<file path="src/rtl/uart_pkg.sv">
// Shared types and constants for the UART debug-byte transmit path.
// FSM states, byte width and the CR/LF codes used for line-ending expansion.
package uart_pkg;

  localparam int BYTE_W = 8;

  localparam logic [BYTE_W-1:0] CR = 8'h0D;
  localparam logic [BYTE_W-1:0] LF = 8'h0A;

  typedef enum logic [1:0] {
    IDLE,
    LOAD,
    WAIT_DONE,
    GAP
  } tx_state_e;

endpackage

</file>
<file path="src/rtl/sync_fifo.sv">
// Single-clock FIFO with wrap-bit pointers, occupancy count and drop flag.
// A write into a full FIFO is accepted when a pop happens in the same cycle.
module sync_fifo #(
  parameter int W     = 8,
  parameter int DEPTH = 16
) (
  input  logic                     clk,
  input  logic                     reset,
  input  logic                     wr_en,
  input  logic [W-1:0]             wr_data,
  input  logic                     rd_en,
  output logic [W-1:0]             rd_data,
  output logic [$clog2(DEPTH):0]   count,
  output logic                     full,
  output logic                     empty,
  output logic                     drop
);

  localparam int AW = $clog2(DEPTH);
  localparam logic [AW:0] ONE = (AW+1)'(1);

  logic [W-1:0] mem [DEPTH];
  logic [AW:0]  wr_ptr;
  logic [AW:0]  rd_ptr;
  logic         do_wr;
  logic         do_rd;

  assign empty = (wr_ptr == rd_ptr);
  assign full  = (wr_ptr[AW] != rd_ptr[AW]) &&
                 (wr_ptr[AW-1:0] == rd_ptr[AW-1:0]);

  assign do_rd = rd_en && !empty;
  assign do_wr = wr_en && (!full || do_rd);
  assign drop  = wr_en && !do_wr;

  assign count   = wr_ptr - rd_ptr;
  assign rd_data = mem[rd_ptr[AW-1:0]];

  always_ff @(posedge clk or posedge reset) begin
    if (reset) begin
      wr_ptr <= '0;
      rd_ptr <= '0;
    end else begin
      if (do_wr) wr_ptr <= wr_ptr + ONE;
      if (do_rd) rd_ptr <= rd_ptr + ONE;
    end
  end

  always_ff @(posedge clk) begin
    if (do_wr) mem[wr_ptr[AW-1:0]] <= wr_data;
  end

endmodule

</file>
<file path="src/rtl/uart_tx_fifo.sv">
// Buffers debug bytes from the slow CPU strobe and feeds the UART serializer.
// Define UART_TX_FIFO_CRLF_EN to expand each LF into a CR then LF pair.
module uart_tx_fifo
  import uart_pkg::*;
#(
  parameter int DEPTH    = 16,
  parameter int GAP_CLKS = 4
) (
  input  logic                     clk,
  input  logic                     reset,
  input  logic [BYTE_W-1:0]        wr_data,
  input  logic                     wr_valid,
  output logic                     tx_dv,
  output logic [BYTE_W-1:0]        tx_byte,
  input  logic                     tx_active,
  input  logic                     tx_done,
  output logic [$clog2(DEPTH):0]   fifo_count,
  output logic                     fifo_full,
  output logic                     overflow
);

  localparam int GW    = (GAP_CLKS > 1) ? $clog2(GAP_CLKS) : 1;
  localparam int GLAST = (GAP_CLKS > 0) ? GAP_CLKS - 1 : 0;

  tx_state_e         state;
  tx_state_e         nxt;
  logic              s1, s2, s3;
  logic              wr_edge;
  logic              launch;
  logic              pop;
  logic              empty;
  logic              drop;
  logic              hold_head;
  logic [BYTE_W-1:0] head;
  logic [BYTE_W-1:0] load_byte;
  logic [GW-1:0]     gap_cnt;

  always_ff @(posedge clk or posedge reset) begin
    if (reset) begin
      s1 <= 1'b0;
      s2 <= 1'b0;
      s3 <= 1'b0;
    end else begin
      s1 <= wr_valid;
      s2 <= s1;
      s3 <= s2;
    end
  end

  assign wr_edge = s2 && !s3;

  sync_fifo #(
    .W     (BYTE_W),
    .DEPTH (DEPTH)
  ) u_fifo (
    .clk     (clk),
    .reset   (reset),
    .wr_en   (wr_edge),
    .wr_data (wr_data),
    .rd_en   (pop),
    .rd_data (head),
    .count   (fifo_count),
    .full    (fifo_full),
    .empty   (empty),
    .drop    (drop)
  );

  always_ff @(posedge clk or posedge reset) begin
    if (reset)     overflow <= 1'b0;
    else if (drop) overflow <= 1'b1;
  end

`ifdef UART_TX_FIFO_CRLF_EN
  logic lf_pend;
  logic cr_first;

  // The LF stays at the head until its leading CR has gone out.
  assign cr_first  = (head == LF) && !lf_pend;
  assign load_byte = cr_first ? CR : head;
  assign hold_head = lf_pend;

  always_ff @(posedge clk or posedge reset) begin
    if (reset)       lf_pend <= 1'b0;
    else if (launch) lf_pend <= cr_first;
  end
`else
  assign load_byte = head;
  assign hold_head = 1'b0;
`endif

  always_comb begin
    nxt    = state;
    launch = 1'b0;
    pop    = 1'b0;
    unique case (state)
      IDLE: begin
        if (!empty && !tx_active) begin
          nxt    = LOAD;
          launch = 1'b1;
        end
      end
      LOAD: begin
        nxt = WAIT_DONE;
        pop = !hold_head;
      end
      WAIT_DONE: begin
        if (tx_done) nxt = (GAP_CLKS == 0) ? IDLE : GAP;
      end
      GAP: begin
        if (gap_cnt == GW'(GLAST)) nxt = IDLE;
      end
      default: nxt = IDLE;
    endcase
  end

  always_ff @(posedge clk or posedge reset) begin
    if (reset) begin
      state   <= IDLE;
      tx_dv   <= 1'b0;
      tx_byte <= '0;
      gap_cnt <= '0;
    end else begin
      state   <= nxt;
      tx_dv   <= launch;
      if (launch) tx_byte <= load_byte;
      gap_cnt <= (state == GAP) ? gap_cnt + GW'(1) : '0;
    end
  end

endmodule

</file>
<file path="config.mk">
export PLATFORM = asap7
export DESIGN_NAME = uart_tx_fifo
export DESIGN_NICKNAME = d
export VERILOG_FILES = /design/src/rtl/uart_pkg.sv /design/src/rtl/sync_fifo.sv /design/src/rtl/uart_tx_fifo.sv
export SDC_FILE = /design/constraint.sdc
export NUM_CORES = 1
export LEC_CHECK = 0
export ABC_AREA = 0
export ABC_CLOCK_PERIOD_IN_PS = 299
export BUFFER_PORTS_ARGS = -buffer_cell BUFx2_ASAP7_75t_R
export CAP_MARGIN = 20
export CORE_AREA = 1 1 17.4 17.6
export CORNER = BC
export DETAILED_ROUTE_END_ITERATION = 12
export DIE_AREA = 0 0 18.4 18.6
export SETUP_SLACK_MARGIN = 5.0
export SYNTH_ARGS = -nofsm -noshare
export SYNTH_HDL_FRONTEND = slang
export SYNTH_SLANG_ARGS = --single-unit
</file>
<file path="constraint.sdc">
# times in ps, capacitances in fF
create_clock -name clk -period 299 [get_ports clk]
set_clock_uncertainty 15 [all_clocks]
set_input_delay 0 -clock clk [delete_from_list [all_inputs] [get_ports clk]]
set_output_delay 0 -clock clk [all_outputs]
set_load 3 [all_outputs]
</file>
* Yosys cells after proc, flatten, opt, wreduce, memory -nomap -nowiden
Memories as Yosys holds them, arrays and structs flattened. A register that Yosys moved wholly into a read port is not among the register bits.
Cells that the tools add are included.
** Cells by class
- $add $sub $neg :: 4
- Reduce and logical (&&, ||, !) cells :: 14
- Mux-type cells :: 10
- Equality and inequality tests :: 10
** Operators by type and width (count)
- 5-bit by 1-bit adder with 5-bit output (second input constant) :: 2
- 2-bit 2-to-1 mux :: 4
- 2-bit case mux with 4 select lines :: 1
- 2-bit == test (second input constant) :: 3
- 1-bit logical AND :: 6
- 2-bit inequality test (second input constant) :: 3
- 5-bit == test :: 1
- 1-bit zero test :: 5
- 1-bit 2-to-1 mux :: 5
- 5-bit subtractor :: 1
- 4-bit == test :: 1
- 3-bit AND reduction :: 1
- 2-bit by 1-bit adder with 2-bit output (second input constant) :: 1
- 2-bit by 1-bit == test with 1-bit output (second input constant) :: 1
- 2-bit zero test :: 1
- 1-bit logical OR :: 1
- 1-bit inequality test :: 1
** Storage, ports and cells
- Bits in writable memories :: 128
- Register bits after elaboration :: 19
- Input bits :: 13
- Word-level logic and storage cells :: 48
- Memories :: 1
** Memories
- u_fifo.mem :: depth 16, bits a word 8, read ports 1, clocked after Yosys merged registers in 1, wr ports 1, line sync_fifo.sv:22 : logic [W-1:0] mem [DEPTH];

* Logic depth before layout (Yosys ltp)
Gate-level depths: netlist of the first run.
- Depth after elaboration :: 7
- Gate-level depth with buffers :: 9

* Hierarchy
Synthesis of the first run repeated with hierarchy kept, for this count alone.
** Unflattened totals
- Cells, all modules :: 801
- Area total of the unflattened synthesis :: 110.429 um2
** Modules (own cells, without submodules)
- sync_fifo :: cells each 737, times used 1, area an instance 99.960 um2
- uart_tx_fifo :: cells each 64, times used 1, area an instance 10.468 um2

* Least setup slack after synthesis of the first run
Ideal clock, no wire load.
- Path type :: reg-to-reg
- From :: register u_fifo.wr_ptr[1]
- To :: memory u_fifo.mem[12][5]
- Clock period less this slack :: 242.2 ps
- Data arrival time :: 212.1 ps
- Slack :: 56.8 ps
- Cell stages (with the launch flop) :: 9
- Buffers on the path :: 3
- Setup time :: 15.1 ps
- Cell sequence :: DFFASRHQNx1 -> XNOR2x1 -> AND5x2 -> BUFx12f -> AO21x1 -> BUFx6f -> BUFx6f -> NAND2x1 -> OA21x2
** Between the ends
- Cells in the longest elaborated chain, start to end :: 7
- Elaborated cells on any way between the ends :: 10
- Classes of those cells :: 2 x eq/ne; 2 x mux; 6 x reduce/logical
** Ends and longest elaborated chain
- from (decl) :: line sync_fifo.sv:23 : logic [AW:0] wr_ptr;
- from (signal assigned) :: line sync_fifo.sv:44 : if (do_wr) wr_ptr <= wr_ptr + ONE;
- 4-bit == test :: line sync_fifo.sv:30 : (wr_ptr[AW-1:0] == rd_ptr[AW-1:0]);
- 1-bit logical AND :: line sync_fifo.sv:29 : assign full = (wr_ptr[AW] != rd_ptr[AW]) &&
- via fifo_full :: line uart_tx_fifo.sv:18 : output logic fifo_full,
- 1-bit zero test :: line sync_fifo.sv:33 : assign do_wr = wr_en && (!full || do_rd);
- 1-bit logical OR :: line sync_fifo.sv:33
- 1-bit logical AND :: line sync_fifo.sv:33
- 1-bit 2-to-1 mux :: line sync_fifo.sv:50 : if (do_wr) mem[wr_ptr[AW-1:0]] <= wr_data;
- 1-bit 2-to-1 mux (implied by the code) :: line sync_fifo.sv:50
- to (decl) :: line sync_fifo.sv:22
The timed path passes the listed nets, and every way through them passes these cells.

* Worst setup path after layout of the first run
- From :: register u_fifo.rd_ptr[0]
- To :: memory u_fifo.mem[4][0]
** Between the ends
- Cells in the longest elaborated chain, start to end :: 7
- Elaborated cells on any way between the ends :: 10
- Classes of those cells :: 2 x eq/ne; 2 x mux; 6 x reduce/logical
** Ends and longest elaborated chain
- from (decl) :: line sync_fifo.sv:24 : logic [AW:0] rd_ptr;
- from (signal assigned) :: line sync_fifo.sv:45 : if (do_rd) rd_ptr <= rd_ptr + ONE;
- 5-bit == test / 4-bit == test (equally long branches) :: line sync_fifo.sv:28, sync_fifo.sv:30
- 1-bit zero test / 1-bit logical AND (equally long branches) :: line sync_fifo.sv:32, sync_fifo.sv:29
- 1-bit logical AND / 1-bit zero test (equally long branches) :: line sync_fifo.sv:32, sync_fifo.sv:33
- 1-bit logical OR (*) :: line sync_fifo.sv:33
- 1-bit logical AND (*) :: line sync_fifo.sv:33
- 1-bit 2-to-1 mux (*) :: line sync_fifo.sv:50
- 1-bit 2-to-1 mux (implied by the code) (*) :: line sync_fifo.sv:50
Every way passes the cells marked *; elsewhere a longest branch is shown, timed or not.

==> results of run 1 <==
==> sequential cells by signal, indices dropped and copies added (netlist names) <==
register	count
gap_cnt	2
overflow	1
s1	1
s2	1
s3	1
state	2
tx_byte	8
tx_dv	1
u_fifo.mem	128
u_fifo.rd_ptr	5
u_fifo.wr_ptr	5
==> cell families after synthesis <==
| kind of cell | count (synthesis) |
|---|---|
| fa+ha+maj | 4 |
| xor+xnor | 18 |
| compound gates | 245 |
| other cells | 1 |
| flops | 155 |
| simple gates | 236 |
| buf+inv | 161 |
==> cell usage after synthesis <==
cell type,number,area (um2)
AO21x1,20,1.75
XNOR2x1,4,0.700
OR4x2,1,0.117
NAND2x1,202,17.7
AO211x2,6,1.40
DFFASRHQNx1,27,10.2
INVx2,1,0.0583
BUFx6f,16,2.33
DFFHQNx1,128,37.3
FAx1,2,0.408
AND2x2,3,0.262
OA21x2,137,14.0
OA211x2,64,7.46
OR5x1,7,0.816
XOR2x2,3,0.481
OR3x1,7,0.612
MAJx2,2,0.262
XNOR2x2,11,1.76
OR2x2,4,0.350
OAI21x1,2,0.233
BUFx3,10,0.875
BUFx2,40,2.92
OA33x2,16,2.33
OR4x1,6,0.612
AND5x2,1,0.292
AND5x1,1,0.117
OR2x4,1,0.117
BUFx12f,1,0.262
AND3x1,1,0.0875
NOR2x1,2,0.175
INVx1,91,3.98
TIEHIx1,1,0.0437
BUFx4f,2,0.233
==> path summary, 6_finish.rpt <==
check	start	endpoint	depth (start not counted)
setup reg to reg	u_fifo.rd_ptr[0]	u_fifo.mem[4][0]	9
min in group clk	wr_data[7]	u_fifo.mem[9][7]	6
hold reg to reg	s1	s2	1
max in group asynchronous	reset	u_fifo.wr_ptr[2]	7
setup / recovery	u_fifo.rd_ptr[0]	u_fifo.mem[4][0]	9
hold / removal	reset	gap_cnt[1]	7
==> metal layers <==
metal | up-vias | track usage, % | part of all wire [%]
M4 | 20 | 1.75 | 6.7
M5 | 0 | 1.48 | 1.1
M1 | 2876 | - | -
M3 | 300 | 15.8 | 48
M7 | - | 0 | 0
M2 | 4097 | 19.8 | 44
M6 | 0 | 0 | 0
==> power groups by stage <==
stage / Combinational [mW] / Sequential (mW) / Clock [mW]
final: 2.12 / 1.79 / 0.842
after detailed placement: 1.98 / 1.82 / 0
after global routing: 2.21 / 1.82 / 0.871
after floorplan: 1.81 / 1.78 / 0
after global placement: 1.97 / 1.82 / 0
after CTS: 2.07 / 1.79 / 0.847
==> stage by stage <==
stage               cells  power [mW]  utilization [%]
global placement      946        3.79             41.7
detailed placement    946        3.80             41.7
finish               1049        4.75             46.2
floorplan             846        3.59                -
global route         1049        4.90             46.2
CTS                  1044        4.71             45.9
==> cell type report <==
class	count	area [um2]	area share, %
Multi-Input combinational cell	503	52.1	41.8
Sequential cell	155	47.6	38.2
Timing Repair Buffer	118	10.1	8.13
Clock buffer	27	5.53	4.44
Inverter	92	4.05	3.26
Tap cell	122	3.56	2.86
Tie cell	27	1.18	0.949
Clock inverter	5	0.437	0.351
==> worst reg2reg max path: stages, from the launching register on <==
cell,delay (ps)
DFFASRHQNx1,55
BUFx3,23
BUFx3,15
XNOR2x1,19
AND5x2,50
AO21x1,42
BUFx6f,25
NAND2x1,10
OA21x2,13
BUFx2,13
==> what timing repair did <==
action,CTS,global route
endpoints found under the setup margin,3,3
setup buffers,3,3
hold buffers,62,0
pin swaps,2,3
gates resized for setup,1,1
gates cloned,1,2
endpoints found under the hold margin,166,0
==> results.sh, run 1 <==
export IMPL_max_stage_delay_ps=55
export IMPL_postSynthAreaPerCell_um2=0.134
export IMPL_ctsRootBufferMaster="BUFx4"
export IMPL_final_hold_viol_count=0
export IMPL_holdWs_ps=0.766
export IMPL_antenna_left=0
export IMPL_drc=0
export IMPL_cts_tree="built"
export IMPL_clk_path_buf_depth=2
export IMPL_hp_class="primary input to asynchronous set/reset pin"
export IMPL_most_common_layout_cells="NAND2x1, OA21x2, DFFHQNx1"
export IMPL_synth_compound_area_share_pct=24.6
export IMPL_leakage_nw=73.7
export IMPL_comb_power_share_pct=44.6
export IMPL_synth_yosys_warnings=1
export IMPL_dieArea_um2=342
export IMPL_slew_viol_final=0
export IMPL_vias_per_cell=6.95
export IMPL_ys_seq_area_share_pct=43.1
export IMPL_m3_length_um=1090
export IMPL_area_growth_pct=12.9
export IMPL_wl_m4_um=152
export IMPL_drt_total_wl_um=2260
export IMPL_p_sw_share_pct=32.5
export IMPL_dp_slack_ps=45.3
export IMPL_layout_setup_ws_ps=14.1
export IMPL_path_cells="BUFx3 -> BUFx3 -> XNOR2x1 -> AND5x2 -> AO21x1 -> BUFx6f -> NAND2x1 -> OA21x2 -> BUFx2"
export IMPL_htreeDepth=4
export IMPL_p_sw_mw=1.54
export IMPL_cp_required_ps=341
export IMPL_grt_max_degree=67
export IMPL_clock_latency_ps=62
export IMPL_crit_arrival_ps=327
export IMPL_vdd_drop_max_uv=14300
export IMPL_min_period_over_period_pct=95.3
export IMPL_wl_m2_um=990
export IMPL_drt_iter0_drc=160
export IMPL_die_w_um=18.4
export IMPL_routabilityCongestion=0.547
export IMPL_synth_xor_area_share_pct=2.67
export IMPL_p_int_mw=3.21
export IMPL_cts_num_sinks=155
export IMPL_ys_seq_elements=155
export IMPL_finalSetupViolCount=0
export IMPL_vias=7293
export IMPL_worstSetupStartpointType="register"
export IMPL_crit_family="buffers and inverters"
export IMPL_drt_pass1_iter_count=3
export IMPL_crit_fanout=19
export IMPL_synthSimpleGateAreaFrac_pct=19.3
export IMPL_n_fill_cell=1349
export IMPL_final_common_cell="NAND2x1"
export IMPL_grt_pass1_vias=6553
export IMPL_stdcell_area_um2=124
export IMPL_seqPwrFrac_pct=37.7
export IMPL_fmax_mhz=3510
export IMPL_wl_per_cell_um=2.15
export IMPL_synth_fa_ha_area_share_pct=0.608
export IMPL_cp_num_buf_inv=4
export IMPL_powerDensity_nw_per_um2=38200
export IMPL_critPathCaptureType="register"
export IMPL_power_frac_clock_pct=17.7
export IMPL_place_area_um2=112
export IMPL_min_period_ps=285
export IMPL_synth_cell_types=33
export IMPL_drive_above_1_share_pct=43.4
export IMPL_start_util_pct=40.9
export IMPL_maxCapViolCount=0
export IMPL_grt_pass1_wl_um=3440
export IMPL_ff2ff_setup_slack_ps=14
export IMPL_io_pins=29
export IMPL_fp_coreArea_um2=269
export IMPL_numPortBuffers=28
export IMPL_rsz0062_at_grt="false"
export IMPL_tightest_slew_ps=124
export IMPL_crit_top_cell="BUFx3"
export IMPL_diodes=0
export IMPL_synth_comb_area_leader="compound AO/OA/AOI/OAI gates"
export IMPL_clkSlewWorstSetupHoldPaths_ps=12
export IMPL_setup_tns_ps=0
export IMPL_path_class="register to register"
export IMPL_relSlewSlack_pct=61.1
export IMPL_rows=61
export IMPL_synth_area_um2=110
export IMPL_hpwl_um=1310
export IMPL_grtUsageTotal_pct=7.95
export IMPL_overflow=0
export IMPL_synthCells=820
export IMPL_die_h_um=18.6
export IMPL_numCtsBuffers=17
export IMPL_slowest_stage="DFFASRHQNx1"
export IMPL_nets=929
export IMPL_status="finished clean"
(Power assumes the default switching activity.)
==> run 2, diff against run 1 <==
- ABC_CLOCK_PERIOD_IN_PS: 299 -> 240
- SYNTH_HIERARCHICAL: default -> 1
- SYNTH_MINIMUM_KEEP_SIZE: default -> 0
- clock period: 299 -> 240 ps (I/O delays scaled with it)
==> run 2 against run 1 <==
Via count increased by 2.5%. Die area stayed put. Total power grew 32%. Final cell count is 0.95% lower. Sequential power grew 21%. The flow now finishes with violations (negative hold slack, negative setup slack). Largest cell class unchanged. Global-route usage up 0.64 points. Count of clock-buffer cells in the layout decreased by 1. Critical path type is now register to output port.
==> results.sh, run 2 <==
export IMPL_status="finished, violations left"
export IMPL_violations="negative hold slack, negative setup slack"
export IMPL_dieArea_um2=342
export IMPL_drc=0
export IMPL_synth_yosys_warnings=33
export IMPL_final_hold_viol_count=1
export IMPL_synth_area_um2=110
export IMPL_path_cells="INVx2 -> AND2x4 -> FAx1 -> MAJx2 -> MAJx2 -> XNOR2x2 -> BUFx6f"
export IMPL_nets=919
export IMPL_ys_top_cells_by_area="DFFHQNx1, OA21x2, NAND2x1"
export IMPL_layout_setup_ws_ps=-4.90
export IMPL_ys_seq_area_share_pct=43.1
export IMPL_final_common_cell="OA21x2"
export IMPL_min_period_over_period_pct=102
export IMPL_htreeDepth=4
export IMPL_ys_flop_type="DFFHQNx1"
export IMPL_synth_top_cells_by_count="OA21x2, NAND2x1, DFFHQNx1, AO21x1, AND2x2"
export IMPL_crit_top_cell="MAJx2"
export IMPL_diodes=0
export IMPL_finalSetupViolCount=19
export IMPL_crit_arrival_ps=230
export IMPL_grt_pass1_vias=6564
export IMPL_grt_max_degree=43
export IMPL_cp_num_buf_inv=2
export IMPL_min_period_ps=245
export IMPL_cts_num_sinks=155
export IMPL_synthCells=801
export IMPL_cts_tree="built"
export IMPL_rows=61
export IMPL_hp_class="primary input to register"
export IMPL_vias=7478
export IMPL_leakage_nw=78.8
export IMPL_clk_path_buf_depth=2
export IMPL_area_growth_pct=15.3
export IMPL_ys_seq_elements=155
export IMPL_drt_pass1_iter_count=4
export IMPL_numCtsBuffers=17
export IMPL_fp_coreArea_um2=269
export IMPL_grt_pass1_wl_um=3710
export IMPL_drt_total_wl_um=2420
export IMPL_vias_per_cell=7.20
export IMPL_postSynthAreaPerCell_um2=0.138
export IMPL_n_fill_cell=1360
export IMPL_synthMostInstantiatedCell="OA21x2"
export IMPL_rsz0062_at_grt="true"
export IMPL_cp_required_ps=225
export IMPL_die_w_um=18.4
export IMPL_fmax_mhz=4080
export IMPL_overflow=0
export IMPL_drive_above_1_share_pct=46.6
export IMPL_tightest_slew_ps=115
export IMPL_path_class="register to output port"
export IMPL_worstSetupStartpointType="register"
export IMPL_holdWs_ps=-0.678
export IMPL_hpwl_um=1530
export IMPL_yosysTopAreaCell="DFFHQNx1"
export IMPL_async_flop_share_pct=17.4
export IMPL_relSlewSlack_pct=64.0
export IMPL_crit_family="adder cells"
export IMPL_synth_cell_types=34
export IMPL_grtUsageTotal_pct=8.59
export IMPL_largest_register_ffs=128
export IMPL_synth_top_area_share_pct=33.8
export IMPL_antenna_left=0
export IMPL_clock_latency_ps=63
export IMPL_slowest_stage="DFFASRHQNx1"
export IMPL_most_common_layout_cells="OA21x2, NAND2x1, DFFHQNx1"
export IMPL_io_pins=29
export IMPL_slew_viol_final=0
export IMPL_numPortBuffers=28
export IMPL_drt_iter0_drc=155
export IMPL_stdcell_area_um2=127
export IMPL_vdd_drop_max_uv=21200
export IMPL_die_h_um=18.6
export IMPL_place_area_um2=115
export IMPL_max_stage_delay_ps=45
export IMPL_wl_per_cell_um=2.33
export IMPL_powerDensity_nw_per_um2=49200
export IMPL_clkSlewWorstSetupHoldPaths_ps=12
export IMPL_ctsRootBufferMaster="BUFx4"
export IMPL_critPathCaptureType="output port"
export IMPL_maxCapViolCount=0
export IMPL_crit_fanout=2
export IMPL_start_util_pct=41.0
export IMPL_routabilityCongestion=0.543
-- run 2: changes by cell type after synthesis, moves of 8 or more --
cell	before	now
OR4x1	6	17
OA33x2	16	0
AND2x2	3	70
OA21x2	137	171
OAI22x1	0	8
AO21x1	20	81
AO221x1	0	16
NAND2x1	202	131
INVx1	91	25
OA211x2	64	0
-- run 2: stage by stage --
stage	setup TNS (ps)	total power [mW]	setup WS, ps	util (%)	std cells
2_1_floorplan	0	4.66	5.61	-	826
3_3_place_gp	0	5.04	6.89	42.5	942
3_5_place_dp	0	5.04	6.56	42.5	942
4_1_cts	-10.1	6.23	-6.30	47.0	1037
5_1_grt	-199	6.45	-14.0	47.2	1039
6_report	-43.7	6.26	-4.90	47.2	1039
-- run 2: power breakdown --
group          switching (mW)  internal [mW]
logic                    1.24           1.76
registers               0.334           1.84
clock network           0.418          0.666
total                    1.99           4.27
-- run 2: kinds of logic after synthesis --
group | synth area share (%)
simple gates | 20.4
fa+ha+maj | 0.607
xor+xnor | 2.69
buf+inv | 7.70
flops | 43.1
other cells | 0.0792
compound gates | 25.5
-- run 2: per-layer routing --
layer  up-vias  GRT usage (%)  wire length [um]
M6           0              0                 0
M4          20           2.27               218
M2        4186           23.2              1120
M7           -              0                 0
M3         404           15.5              1060
M1        2868              -                 -
M5           0           1.24                16
-- run 2: cell type report --
| class | count | area [um2] | area share (%) |
|---|---|---|---|
| multi-input combinational | 545 | 54.4 | 42.7 |
| inverter | 27 | 1.25 | 0.985 |
| timing repair buffer | 131 | 12.4 | 9.71 |
| clock buffer | 26 | 5.53 | 4.34 |
| tap | 122 | 3.56 | 2.79 |
| sequential | 155 | 47.6 | 37.4 |
| clock inverter | 6 | 1.49 | 1.17 |
| tie | 27 | 1.18 | 0.928 |
-- run 2: worst paths after layout --
check                      slack (ps)  depth (start not counted)              from               end
setup / recovery                   -5                          7  u_fifo/rd_ptr[0]     fifo_count[4]
setup reg to reg                   -3                          6  u_fifo/rd_ptr[0]  u_fifo/mem[4][5]
hold / removal                   -0.7                          6         tx_active             tx_dv
min in group asynchronous           3                          8             reset  u_fifo/wr_ptr[0]
max in group asynchronous         175                          7             reset        tx_byte[1]
hold reg to reg                    16                          1                s1                s2
-- run 2: tightest hold or removal path, cell delays in order --
cell and delay (ps):
BUFx2 10, BUFx2 11, BUFx2 11, BUFx2 12, BUFx2 22, NOR3x2 19
-- run 2: what timing repair did --
action                                 CTS  global route
endpoints found under the hold margin  166             0
hold buffers                            55             0
setup buffers                            8             2
resized for setup                       14             5
cloned                                   0             1
setup endpoints to repair                8            58
pin swaps                                6             5
==> run 3, diff against run 2 <==
- CORE_AREA: 1 1 17.4 17.6 -> 1 1 16 16.2
- DIE_AREA: 0 0 18.4 18.6 -> 0 0 17 17.2
- PLACE_DENSITY: default -> 0.71
- REMOVE_ABC_BUFFERS: default -> 1
==> run 3 against run 2 <==
The run ends with negative setup slack unresolved. Sequential share of layout area shrank 2.4 points. Largest power group unchanged. Register-to-register slack worse by 12 ps. Die area fell by 15%. Final area rose by 6.9%. Critical path depth did not move. First-iteration DRC count fell by 3.2%. Count of clock-buffer cells in the layout down 4. Final cell count up 2.5%. Flip-flop and latch count did not move. Total power rose by 4.2%.
==> results.sh, run 3 (synthesis results as in run 2) <==
export IMPL_drive_above_1_share_pct=60.3
export IMPL_cp_num_buf_inv=2
export IMPL_relSlewSlack_pct=66.2
export IMPL_rows=56
export IMPL_clkSlewWorstSetupHoldPaths_ps=14
export IMPL_die_h_um=17.2
export IMPL_rr_startpoint="u_fifo/wr_ptr[0]"
export IMPL_area_growth_pct=23.2
export IMPL_routabilityCongestion=0.587
export IMPL_ctsRootBufferMaster="BUFx4"
export IMPL_slew_viol_final=0
export IMPL_htreeDepth=4
export IMPL_powerDensity_nw_per_um2=47900
export IMPL_hold_start="wr_data[3]"
export IMPL_tightest_slew_ps=108
export IMPL_numPortBuffers=28
export IMPL_ff2ff_setup_slack_ps=-16
export IMPL_finalNonFillerCells=1065
export IMPL_drc=0
export IMPL_r2r_end="u_fifo/mem[2][7]"
export IMPL_leakage_nw=91.6
export IMPL_final_common_cell="OA21x2"
export IMPL_place_inst=934
export IMPL_hp_class="primary input to register"
export IMPL_worstSetupStartpointType="register"
export IMPL_grt_pass1_wl_um=3600
export IMPL_dieArea_um2=292
export IMPL_max_stage_delay_ps=47
export IMPL_rsz0062_at_grt="true"
export IMPL_crit_family="adder cells"
export IMPL_maxCapViolCount=0
export IMPL_path_cells="BUFx6f -> AND2x4 -> FAx1 -> MAJx2 -> MAJx2 -> XNOR2x2 -> BUFx6f"
export IMPL_min_period_over_period_pct=107
export IMPL_vdd_drop_max_uv=17400
export IMPL_clock_latency_ps=64
export IMPL_stdcell_area_um2=136
export IMPL_vias_per_cell=7.37
export IMPL_path_class="register to output port"
export IMPL_critPathCaptureType="output port"
export IMPL_setup_tns_ps=-1264
export IMPL_hold_depth=6
export IMPL_most_common_layout_cells="OA21x2, DFFHQNx1, NAND2x2"
export IMPL_place_area_um2=114
export IMPL_critical_path_depth=7
export IMPL_cts_num_sinks=155
export IMPL_hpwl_um=1440
export IMPL_layout_setup_ws_ps=-17.7
export IMPL_utilization_pct=60.2
export IMPL_holdPathEnd="u_fifo/mem[9][3]"
export IMPL_cp_required_ps=225
export IMPL_grtUsageTotal_pct=9.74
export IMPL_die_w_um=17
export IMPL_diodes=0
export IMPL_final_hold_viol_count=0
export IMPL_fp_coreArea_um2=226
export IMPL_wl_per_cell_um=2.46
export IMPL_cts_tree="built"
export IMPL_finalSetupViolCount=144
export IMPL_status="finished, violations left"
export IMPL_min_period_ps=258
export IMPL_overflow=0
export IMPL_grt_max_degree=40
export IMPL_crit_fanout=2
export IMPL_numCtsBuffers=17
export IMPL_slowest_stage="DFFASRHQNx1"
export IMPL_io_pins=29
export IMPL_antenna_left=0
export IMPL_holdWs_ps=2.77
export IMPL_drt_total_wl_um=2620
export IMPL_fmax_mhz=3880
export IMPL_nets=955
export IMPL_vias=7848
export IMPL_crit_arrival_ps=243
export IMPL_drt_pass1_iter_count=4
export IMPL_violations="negative setup slack"
export IMPL_r2r_cells=10
export IMPL_largest_register_ffs=128
export IMPL_grt_pass1_vias=6798
export IMPL_drt_iter0_drc=150
export IMPL_start_util_pct=48.8
export IMPL_clk_path_buf_depth=2
==> run 3: changes by cell type in the layout (fill, tap and decap cells not counted), sizes merged <==
cell     delta
BUF        +31
CKINVDC     -3
INV         +7
NOR3        +1
==> run 3: layer usage <==
metal  part of all wire [%]  up-vias  GRT usage (%)  wire length (um)
M1                        -     2941              -                 -
M5                      1.6        0           1.98                43
M2                       40     4410           24.6              1040
M4                      9.8       36           2.16               256
M7                        0        -              0                 0
M6                        0        0              0                 0
M3                       49      461           19.0              1280
==> run 3: where the power goes <==
group	internal (mW)	switching, mW
Sequential	1.84	0.449
Combinational	1.96	1.32
Clock	0.526	0.420
Total	4.33	2.19
==> run 3: repair_timing <==
action                                  4_1_cts  5_1_grt
setup buffers                                14        9
hold buffers                                 56        1
endpoints found under the setup margin       11      121
pin swaps                                     5       34
gates cloned                                  1       19
gates resized for setup                      20      170
hold endpoints to repair                    166        1
==> run 3: per-stage QoR <==
| stage | setup slack [ps] | total power [mW] |
|---|---|---|
| 2_1_floorplan | -234 | 4.58 |
| 3_3_place_gp | 8.01 | 5.02 |
| 3_5_place_dp | 4.29 | 5.02 |
| 4_1_cts | -20.8 | 6.10 |
| 5_1_grt | -23.5 | 6.68 |
| 6_report | -17.7 | 6.52 |
==> run 3: how the worst max path moves through the flow <==
| stage | start | slack (ps) | end |
|---|---|---|---|
| 2_1_floorplan | u_fifo/rd_ptr[0] | -234 | fifo_count[4] |
| 3_3_place_gp | u_fifo/rd_ptr[0] | 8 | tx_byte[5] |
| 3_5_place_dp | u_fifo/rd_ptr[0] | 4 | tx_byte[5] |
| 4_1_cts | u_fifo/wr_ptr[0] | -21 | fifo_count[4] |
| 5_1_grt | u_fifo/wr_ptr[0] | -24 | fifo_count[4] |
| 6_report | u_fifo/wr_ptr[0] | -18 | fifo_count[4] |
==> run 3: layout make-up <==
class	count	area, um2
clock buffers	22	4.30
clock inverters	10	1.15
fillers	1089	90.1
inverters	27	1.31
multi-input cells	546	60.6
flip-flops and latches	155	47.6
well taps	112	3.27
tie cells	27	1.18
repair buffers	166	16.7
==> run 3: worst min-delay path: cells and delay by family <==
kind | cells | cell delay [ps]
AO/OA/AOI/OAI | 1 | 22
buffers and inverters | 5 | 71
